--- src/rtl/if_stage_ctrl.sv ---
// IF stage control: PC, IF/ID and ID/EX registers, stall/flush FSM.
// Optional stall/flush statistics under macro IF_STALL_STATS_EN.
//
// Ports:
//   clk, rst          clock and synchronous active-high reset
//   PCWrite           1 = hold PC (stall)
//   WriteIFID         1 = hold IF/ID register
//   controlMux        1 = bubble (zero control) into ID/EX
//   branch_taken      redirect + flush request
//   branch_target     redirect address
//   instr_in          instruction fetched at pc
//   ctrl_in           control bundle for the instruction in ID
//   pc                current fetch address
//   ifid_instr        IF/ID instruction
//   ifid_pc4          IF/ID PC+4
//   ifid_valid        IF/ID holds a real instruction
//   idex_ctrl         ID/EX control bundle
//   state             00 RUN, 01 STALL, 10 FLUSH
//   stall_err         sticky: stall lasted STALL_LIMIT cycles
//   stall_cycles      total stall cycles (0 without the macro)
//   flush_count       total flushes (0 without the macro)
module if_stage_ctrl #(
  parameter logic [31:0] RESET_PC    = 32'h0000_0000,
  parameter int          CTRL_W      = 10,
  parameter int          STALL_LIMIT = 15
) (
  input  logic              clk,
  input  logic              rst,
  input  logic              PCWrite,
  input  logic              WriteIFID,
  input  logic              controlMux,
  input  logic              branch_taken,
  input  logic [31:0]       branch_target,
  input  logic [31:0]       instr_in,
  input  logic [CTRL_W-1:0] ctrl_in,
  output logic [31:0]       pc,
  output logic [31:0]       ifid_instr,
  output logic [31:0]       ifid_pc4,
  output logic              ifid_valid,
  output logic [CTRL_W-1:0] idex_ctrl,
  output logic [1:0]        state,
  output logic              stall_err,
  output logic [31:0]       stall_cycles,
  output logic [15:0]       flush_count
);

  typedef enum logic [1:0] {
    S_RUN   = 2'b00,
    S_STALL = 2'b01,
    S_FLUSH = 2'b10
  } state_t;

  localparam logic [7:0] LIMIT8 = 8'(STALL_LIMIT);

  logic [31:0]       r_pc;
  logic [31:0]       r_ifid_instr;
  logic [31:0]       r_ifid_pc4;
  logic              r_ifid_valid;
  logic [CTRL_W-1:0] r_idex_ctrl;
  state_t            r_state;
  logic [7:0]        r_stall_run;
  logic              r_stall_err;

  logic [31:0] w_pc4;
  logic        w_stall;
  logic        w_bubble;
  logic [7:0]  w_run_inc;

  // Wraps modulo 2^32 by construction.
  assign w_pc4 = r_pc + 32'd4;

  // A flush overrides a stall request in the same cycle.
  assign w_stall = PCWrite & ~branch_taken;

  assign w_bubble = controlMux | branch_taken | ~r_ifid_valid;

  assign w_run_inc = (r_stall_run == 8'hFF) ? 8'hFF
                   : r_stall_run + 8'd1;

  // Program counter
  always_ff @(posedge clk) begin
    if (rst) begin
      r_pc <= RESET_PC;
    end else if (branch_taken) begin
      r_pc <= branch_target;
    end else if (!PCWrite) begin
      r_pc <= w_pc4;
    end
  end

  // IF/ID register; reloads even when PC is held
  // if WriteIFID is low (hazard unit inconsistency).
  always_ff @(posedge clk) begin
    if (rst) begin
      r_ifid_instr <= 32'd0;
      r_ifid_pc4   <= 32'd0;
      r_ifid_valid <= 1'b0;
    end else if (branch_taken) begin
      r_ifid_instr <= 32'd0;
      r_ifid_pc4   <= 32'd0;
      r_ifid_valid <= 1'b0;
    end else if (!WriteIFID) begin
      r_ifid_instr <= instr_in;
      r_ifid_pc4   <= w_pc4;
      r_ifid_valid <= 1'b1;
    end
  end

  // ID/EX control bundle
  always_ff @(posedge clk) begin
    if (rst) begin
      r_idex_ctrl <= '0;
    end else if (w_bubble) begin
      r_idex_ctrl <= '0;
    end else begin
      r_idex_ctrl <= ctrl_in;
    end
  end

  // Pipeline state FSM with stall-run watchdog
  always_ff @(posedge clk) begin
    if (rst) begin
      r_state     <= S_RUN;
      r_stall_run <= 8'd0;
      r_stall_err <= 1'b0;
    end else begin
      case (r_state)
        S_RUN: begin
          if (branch_taken) begin
            r_state <= S_FLUSH;
          end else if (PCWrite) begin
            r_state <= S_STALL;
          end
        end
        S_STALL: begin
          if (branch_taken) begin
            r_state <= S_FLUSH;
          end else if (!PCWrite) begin
            r_state <= S_RUN;
          end
        end
        S_FLUSH: begin
          if (branch_taken) begin
            r_state <= S_FLUSH;
          end else if (PCWrite) begin
            r_state <= S_STALL;
          end else begin
            r_state <= S_RUN;
          end
        end
        default: begin
          r_state <= S_RUN;
        end
      endcase
      // Run length counts cycles spent in STALL,
      // i.e. edges whose next state is STALL.
      if (w_stall) begin
        r_stall_run <= w_run_inc;
        if (w_run_inc >= LIMIT8) begin
          r_stall_err <= 1'b1;
        end
      end else begin
        r_stall_run <= 8'd0;
      end
    end
  end

`ifdef IF_STALL_STATS_EN
  logic [31:0] r_stall_cycles;
  logic [15:0] r_flush_count;

  always_ff @(posedge clk) begin
    if (rst) begin
      r_stall_cycles <= 32'd0;
      r_flush_count  <= 16'd0;
    end else begin
      if (w_stall && (r_stall_cycles != '1)) begin
        r_stall_cycles <= r_stall_cycles + 32'd1;
      end
      if (branch_taken && (r_flush_count != '1)) begin
        r_flush_count <= r_flush_count + 16'd1;
      end
    end
  end

  assign stall_cycles = r_stall_cycles;
  assign flush_count  = r_flush_count;
`else
  assign stall_cycles = 32'd0;
  assign flush_count  = 16'd0;
`endif

  assign pc         = r_pc;
  assign ifid_instr = r_ifid_instr;
  assign ifid_pc4   = r_ifid_pc4;
  assign ifid_valid = r_ifid_valid;
  assign idex_ctrl  = r_idex_ctrl;
  assign state      = r_state;
  assign stall_err  = r_stall_err;

endmodule

--- config.mk ---
export PLATFORM = asap7
export DESIGN_NAME = if_stage_ctrl
export DESIGN_NICKNAME = d
export VERILOG_FILES = /design/src/rtl/if_stage_ctrl.sv
export SDC_FILE = /design/constraint.sdc
export NUM_CORES = 1
export LEC_CHECK = 0
export ABC_AREA = 1
export BUFFER_PORTS_ARGS = -buffer_cell BUFx3_ASAP7_75t_R
export CAP_MARGIN = 20
export CORE_MARGIN = 2
export CORE_UTILIZATION = 52
export CORNER = TC
export CTS_CLUSTER_SIZE = 20
export DETAILED_ROUTE_END_ITERATION = 12
export PLACE_DENSITY_LB_ADDON = 0.12
export SLEW_MARGIN = 15
export SYNTH_ARGS = -nofsm -noshare
export SYNTH_HDL_FRONTEND = slang
export SYNTH_SLANG_ARGS = --single-unit
--- constraint.sdc ---
# times in ps, capacitances in fF
create_clock -name clk -period 350 [get_ports clk]
set_clock_uncertainty 5 [all_clocks]
set_input_delay 17.5 -clock clk [delete_from_list [all_inputs] [get_ports clk]]
set_output_delay 17.5 -clock clk [all_outputs]
set_load 5 [all_outputs]
---- Yosys cells after proc, flatten, opt, wreduce, memory -nomap -nowiden ----
Cells that the tools add are included.
storage, ports and cells
  logic and storage cells ................. 39
  register bits after elaboration ......... 118
cells by class
  muxes and demuxes ....................... 10
  equal/unequal tests ..................... 6
  magnitude comparators ................... 1
  reductions and logical operators ........ 6
  bitwise operators ....................... 6
  add/subtract/negate cells ............... 2
operators by type and width
  operator                                               number
  two-way mux 32 bit                                     2
  adder 32 x 3 -> 32 bit, second input constant          1
  two-way mux 2 bit                                      5
  adder 8 x 1 -> 8 bit, second input constant            1
  equality test 8 bit, second input constant             1
  >= comparator 8 x 4 -> 1 bit, second input constant    1
  two-way mux 8 bit                                      1
  inequality test 3 bit, second input constant           2
  one-hot mux 2 bit (3 select lines)                     1
  OR reduction 2 bit                                     3
  AND reduction 2 bit                                    2
  inverter 1 bit                                         3
  equality test 2 x 1 -> 1 bit, second input constant    1
  equality test 2 bit, second input constant             1
  zero test 2 bit                                        1
  inequality test 2 x 1 -> 1 bit, second input constant  1
  bitwise OR 1 bit                                       2
  bitwise AND 1 bit                                      1
  two-way mux 1 bit                                      1

---- Longest topological paths before layout ----
Gate-level depths: netlist of run 1.
  depth in word-level cells ............... 4
  gate-level depth with buffers ........... 10
  depth with buffers taken out ............ 9

---- Worst setup path after synthesis of run 1 ----
OpenSTA, ideal clock, no wires.
  path kind ............................... register to register
  start point ............................. register r_pc[2], in the netlist pc[2]
  end point ............................... register r_pc[14], in the netlist pc[14]
  clock period less this slack ............ 268.0 ps
  path buffers ............................ 0
  cell stages (with the launch flop) ...... 8
  arrival ................................. 248.1 ps
  path slack .............................. 82.0 ps
  cell sequence ........................... DFFHQNx1 -> NOR2x2 -> NAND2x2 -> NOR2x2 -> NAND2x2 -> XOR2x1 -> AO21x1 -> AND2x4
on the way
  cells in the longest elaborated chain, start to end .. 3
ends and longest elaborated chain
  what                    line  text
  from (decl)             55    logic [31:0] r_pc;
  from (signal assigned)  85    r_pc <= branch_target;
  from (signal assigned)  87    r_pc <= w_pc4;
  adder 32 x 3 -> 32 bit  70    assign w_pc4 = r_pc + 32'd4;
  two-way mux 32 bit      86    end else if (!PCWrite) begin
  two-way mux 32 bit      84    end else if (branch_taken) begin
Every way passes these cells. The select of a mux whose other input is x is not followed.
A chain may end at the register's enable or synchronous reset.

---- Final worst setup path of run 1 ----
  start point ............................. register r_pc[2], in the netlist pc[2]
  end point ............................... register r_pc[31], in the netlist pc[31]
Same word-level chain as after synthesis.

==> results of run 1 <==
==> power by group through the flow <==
| stage | sequential, mW | combinational (mW) | clock, mW |
|---|---|---|---|
| finish | 0.432 | 0.227 | 0.478 |
| global route | 0.433 | 0.236 | 0.494 |
| floorplan | 0.441 | 0.140 | 0 |
| CTS | 0.432 | 0.222 | 0.480 |
| global placement | 0.443 | 0.182 | 0 |
| detailed placement | 0.443 | 0.183 | 0 |
==> per-stage QoR <==
| step | cell area, sq um | cells | hold WS [ps] |
|---|---|---|---|
| after CTS | 127 | 1244 | -22.0 |
| after floorplan | 92.9 | 798 | 17.7 |
| after global routing | 129 | 1260 | -0.335 |
| after detailed placement | 107 | 1005 | 34.5 |
| after global placement | 107 | 1005 | 34.3 |
| final | 129 | 1260 | 2.72 |
==> worst paths after layout <==
check	start	end	slack (ps)
hold reg to reg	ifid_pc4[17]$_SDFFE_PP0N_	ifid_pc4[17]$_SDFFE_PP0N_	61
setup / recovery	pc[2]$_SDFFE_PP0P_	pc[31]$_SDFFE_PP0P_	39
hold / removal	branch_target[11]	pc[11]$_SDFFE_PP0P_	3
setup reg to reg	pc[2]$_SDFFE_PP0P_	pc[31]$_SDFFE_PP0P_	39
==> registers in the layout, summed over array words and instances (netlist names) <==
name         count
idex_ctrl       10
ifid_instr      32
ifid_pc4        32
ifid_valid       1
pc              32
r_stall_run      8
stall_err        1
state            2
==> tightest hold or removal path, delay by kind of cell <==
kind | cells | cell delay [ps]
simple gates | 1 | 18
compound gates | 2 | 37
buf+inv | 2 | 30
==> Yosys cell counts, types with 3 or more instances <==
| cell | number |
|---|---|
| NAND3x1 | 15 |
| AND2x4 | 3 |
| NOR2x2 | 4 |
| NAND2x1 | 46 |
| AND2x2 | 23 |
| AOI22x1 | 19 |
| AND3x1 | 6 |
| BUFx2 | 85 |
| NAND3x2 | 3 |
| XOR2x2 | 14 |
| OA21x2 | 109 |
| NOR2x1 | 52 |
| OAI21x1 | 11 |
| NAND2x2 | 4 |
| AO21x1 | 29 |
| DFFHQNx1 | 118 |
| INVx1 | 139 |
| AOI21x1 | 37 |
| AO22x1 | 12 |
| OR3x1 | 6 |
==> per-layer routing <==
metal	up-vias	GRT usage (%)	share of wire (%)
M1	3069	-	-
M2	4029	21.7	37
M3	533	20.7	47
M4	137	4.13	11
M5	2	3.43	4.7
M6	0	0	0
M7	-	0	0
==> cell families (layout without fill, tap and decap cells) <==
| logic type | count (synthesis) | in the layout | synth area share, % |
|---|---|---|---|
| AO/OA/AOI/OAI | 220 | 220 | 26.4 |
| XOR/XNOR | 16 | 16 | 2.86 |
| buffers and inverters | 229 | 595 | 14.0 |
| flip-flops | 118 | 118 | 37.9 |
| other | 1 | 48 | 0.0482 |
| AND/OR/NAND/NOR | 167 | 167 | 18.8 |
==> repair_timing <==
item,4_1_cts,5_1_grt
endpoints found under the hold margin,94,34
endpoints found under the setup margin,0,0
hold buffers,208,16
gates resized for setup,0,0
==> area by class of cell <==
cell class | instances | share of cell area, %
multi-input combinational | 403 | 34.0
sequential | 118 | 26.8
timing repair buffer | 422 | 26.3
inverter | 142 | 4.90
clock buffer | 28 | 4.14
tap | 96 | 2.18
tie | 48 | 1.63
clock inverter | 3 | 0.193
==> flow_summary.yaml, run 1 <==
timing:
  fin_crit_sh_pct: 88.8
  max_freq_ghz: 3.22
  layout_min_cycle_time_ps: 311
  finalMaxSlewViolations: 0
  setup_violations: 0
  hold_violations: 0
  grt_setup_unrepaired: "false"
  fin_ws_ps: 39.2
  maxSlewHeadroom_pct: 51.3
  tightestPinTransition_ps: 156
  fin_setup_tns_ps: 0
clock_tree:
  cts.path.max_buffers: 2
  postCtsSetupRepairBufs: 0
  cts-htree-levels: 4
  cts_root_buf: "BUFx4"
  cts.clk_slew.worst_paths_ps: 14
  clkSinkCount: 118
  insertion_delay_ps: 82
  cts-buffers-inserted: 17
  cts_tree: "built"
synth:
  ys_ff_latch: 118
  synth_top_area_share_pct: 37.9
  synth.distinct_cells: 31
  synthFlopType: "DFFHQNx1"
  synth_seq_area_share_pct: 37.9
  avgSynthCellArea_sq_um: 0.121
  synthCells: 751
  synth_top_cell_by_area: "DFFHQNx1"
  synth.cell_area_sq_um: 90.8
  synthArstFlopShare_pct: 0
  ys.warnings.count: 1
  synth.area.top_cells: "DFFHQNx1 38%, OA21x2 12%, BUFx2 6.8%"
die:
  io_pins: 238
  die-height_um: 17.2
  start_util_pct: 53.4
  rows: 48
  core_sq_um: 170
  fp.dieArea_sq_um: 296
  die_w_um: 17.2
power_and_ir_drop:
  seq_power_share_pct: 38.0
  p_int_mw: 0.837
  finalPower_mw: 1.14
  power_density_nw_per_um2: 8840
  switching_share_pct: 26.4
  power_switching_mw: 0.300
  ir_worst_vdd_v: 0.00379
  p_leak_nw: 124
  comb_power_share_pct: 20.0
  pwr-share-clk_pct: 42.0
job:
  cap_viol_max_count: 0
setup_path:
  setup.worst_path.end_class: "flop"
  cp.arrival_ps: 374
  cp_num_buf_inv: 1
  critPathTopFamily: "simple AND/OR/NAND/NOR gates"
  path_cells: "NOR2x2 > NAND2x2 > NOR2x2 > NAND2x1 > NOR2x1 > AOI21x1 > OAI21x1 > AOI21x1 > BUFx2"
  cp_num_cells: 9
  slowest_stage: "DFFHQNx1"
  crit_required_ps: 413
  path_max_fanout: 5
  path_class: "flop to flop"
  rr_worst_depth: 9
  cp-start-kind: "flop"
  critical_path.max_stage_delay_ps: 72
finish:
  multi_input_area_sq_um: 43.7
  nFillCells: 795
  seq_area_sq_um: 34.4
  n_antenna_cell: 0
  final_common_cell: "BUFx2"
  fin_util_pct: 75.6
  area_growth_pct: 41.6
  fin_nets: 1232
  final_cell_mix: "226 x BUFx2, 196 x BUFx3, 138 x INVx1, 118 x DFFHQNx1, 109 x OA21x2"
  drive_above_1_share_pct: 53.4
grt:
  grt_pass1_vias: 7454
  track_usage_pct: 10.3
  grt_max_degree: 65
  gr-total-overflow: 0
  grt_pass1_wl_mm: 3.95
placed_design:
  dp_hpwl_mm: 1.83
  dp_slack_ps: 60.5
  io_buffers: 189
  gp_congestion: 0.588
route:
  drt-initial-drc-count: 100
  drt-total-wl_mm: 2.59
  m3_wirelength_mm: 1.23
  wl_m2_um: 955
  via_count: 7770
  final_antenna_net_count: 0
  routedWlPerCell_um: 2.06
  drc: 0
  dr_wl_m4_um: 288
  dr.pass1.iters: 4
  via_per_inst: 6.17
outcome:
  status: "finished, final reports clean"
worst_hold_path:
  hold_depth: 5
  hold_path_class: "input pin to flop"
(Power assumes the default switching activity.)
==> run 2: changes to the inputs <==
CORE_UTILIZATION = 30   (was 52)
REMOVE_ABC_BUFFERS = 1   (was default)
clock period = 372 ps   (was 350 ps; I/O delays follow)
==> run 2 against run 1 <==
- total power fell by 7.5%
- core utilization shrank 31 points
- count of clock-buffer cells in the layout down 9
- setup slack gained 25 ps
- combinational power down 4%
- first-iteration DRC count is 3.0% lower
- flip-flop and latch count stayed put
- die area increased by 55%
- critical path depth is 1 lower
- critical endpoint is now pc[25]$_SDFFE_PP0P_
- register-to-register slack better by 25 ps
- critical path type unchanged
- global-route usage decreased by 3.2 points
- maximum frequency up 0.99%
==> flow_summary.yaml, run 2 (synthesized netlist as in run 1, its figures left out) <==
grt:
  track_usage_pct: 7.09
  gr-total-overflow: 0
  grt_max_degree: 41
  grt_pass1_vias: 7315
  grt_pass1_wl_mm: 4.04
power_and_ir_drop:
  p_int_mw: 0.740
  ir_worst_vdd_v: 0.00241
  comb_power_share_pct: 20.8
  switching_share_pct: 29.6
  p_leak_nw: 126
  seq_power_share_pct: 38.5
  pwr-share-clk_pct: 40.7
  power_switching_mw: 0.312
  power_density_nw_per_um2: 8000
die:
  fp.dieArea_sq_um: 458
  rows: 63
  die_w_um: 21.4
  io_pins: 238
  start_util_pct: 30.8
  die-height_um: 21.4
  core_sq_um: 295
finish:
  n_antenna_cell: 0
  fin_util_pct: 44.6
  nFillCells: 1572
  final_common_cell: "BUFx2"
  fin_nets: 1262
  final_cells: 1320
  final_cell_mix: "253 x BUFx2, 197 x BUFx3, 138 x INVx1, 118 x DFFHQNx1, 109 x OA21x2"
  drive_above_1_share_pct: 54.5
  area_growth_pct: 44.7
timing:
  setup_violations: 0
  fin_setup_tns_ps: 0
  fin_crit_sh_pct: 82.7
  layout_min_cycle_time_ps: 308
  hold_violations: 0
  max_freq_ghz: 3.25
  finalMaxSlewViolations: 0
  grt_setup_unrepaired: "false"
  tightestPinTransition_ps: 118
  maxSlewHeadroom_pct: 63.1
route:
  m3_wirelength_mm: 1.23
  drt-initial-drc-count: 97
  dr.pass1.iters: 4
  drc: 0
  drt-total-wl_mm: 2.74
  wl_m2_mm: 1.11
  via_count: 7720
  routedWlPerCell_um: 2.08
  dr_wl_m4_um: 255
  via_per_inst: 5.85
  final_antenna_net_count: 0
setup_path:
  cp-startpoint: "pc[4]$_SDFFE_PP0P_"
  cp-endpoint: "pc[25]$_SDFFE_PP0P_"
  path_class: "flop to flop"
  path_max_fanout: 6
  worst-r2r-setup-slack_ps: 64
  crit_required_ps: 438
  r2r_start: "pc[4]$_SDFFE_PP0P_"
  rr_endpoint: "pc[25]$_SDFFE_PP0P_"
  cp-start-kind: "flop"
  cp.arrival_ps: 374
  rr_worst_depth: 8
  setup.worst_path.end_class: "flop"
clock_tree:
  post_cts_resize_count: 0
  cts-buffers-inserted: 17
  cts.path.max_buffers: 2
  clkSinkCount: 118
  insertion_delay_ps: 85
  cts_root_buf: "BUFx4"
  cts_tree: "built"
  cts-htree-levels: 4
  cts.clk_slew.worst_paths_ps: 15
job:
  cap_viol_max_count: 0
placed_design:
  dp_hpwl_mm: 2.01
  io_buffers: 189
  dpl.cell_count: 1036
  gp_congestion: 0.546
outcome:
  status: "finished, final reports clean"
worst_hold_path:
  hold_path_class: "input pin to flop"
run 2: cell types whose count changed in the layout (fill, tap and decap cells not counted), sizes merged:
cell | before | now
CKINVDC | 0 | 1
INV | 145 | 153
BUF | 450 | 471
run 2: metrics by stage:
step | total power [mW] | area (sq um) | hold slack (ps) | worst slack, ps
2_1_floorplan | 0.527 | 86.5 | 8.31 | 5.22
3_3_place_gp | 0.592 | 108 | 35.3 | 83.7
3_5_place_dp | 0.592 | 108 | 35.6 | 81.7
4_1_cts | 1.05 | 129 | -35.1 | 65.0
5_1_grt | 1.08 | 131 | 0.0725 | 53.1
6_report | 1.05 | 131 | 2.66 | 64.2
run 2: worst min-delay path by stage:
stage                     startpoint                     endpoint  slack [ps]  cells after the start
floorplan                        rst          pc[16]$_SDFFE_PP0P_           8                      1
global placement          ctrl_in[8]      idex_ctrl[8]$_SDFF_PP0_          35                      3
detailed placement        ctrl_in[0]      idex_ctrl[0]$_SDFF_PP0_          36                      3
CTS                     instr_in[28]  ifid_instr[28]$_SDFFE_PP0N_         -35                      3
global route            instr_in[19]  ifid_instr[19]$_SDFFE_PP0N_        0.07                      5
finish              branch_target[7]           pc[7]$_SDFFE_PP0P_           3                      5
run 2: power groups by stage:
stage / Combinational, mW / Clock, mW / Sequential, mW
final: 0.218 / 0.428 / 0.405
after global routing: 0.229 / 0.448 / 0.406
after CTS: 0.212 / 0.436 / 0.406
after floorplan: 0.111 / 0 / 0.416
after detailed placement: 0.174 / 0 / 0.417
after global placement: 0.175 / 0 / 0.417
run 2: area by class of cell:
class,instances,area (sq um),share of cell area [%]
clock buffers,19,4.01,3.05
clock inverters,12,1.33,1.01
inverters,142,6.30,4.79
multi-input cells,403,43.7,33.2
flip-flops and latches,118,34.4,26.2
well taps,126,3.67,2.80
tie cells,48,2.10,1.60
repair buffers,452,36.0,27.4
run 2: worst max-delay path: stages, from the launching register on:
cell and delay [ps]:
DFFHQNx1 83, NOR2x1 27, NAND2x1 27, NOR2x2 35, NAND3x2 33, OR2x2 31, NAND3x1 13, AOI21x1 13
BUFx2 22
run 2: routing by layer:
| layer | GRT usage, % | share of wire [%] |
|---|---|---|
| M7 | 0 | 0 |
| M4 | 3.32 | 9.3 |
| M3 | 13.4 | 45 |
| M5 | 2.88 | 5.4 |
| M6 | 0 | 0 |
| M2 | 15.2 | 40 |
run 2: what timing repair did:
| item | in CTS | in global routing |
|---|---|---|
| hold buffers | 216 | 37 |
| endpoints found under the hold margin | 83 | 37 |
| setup buffers | 0 | 0 |
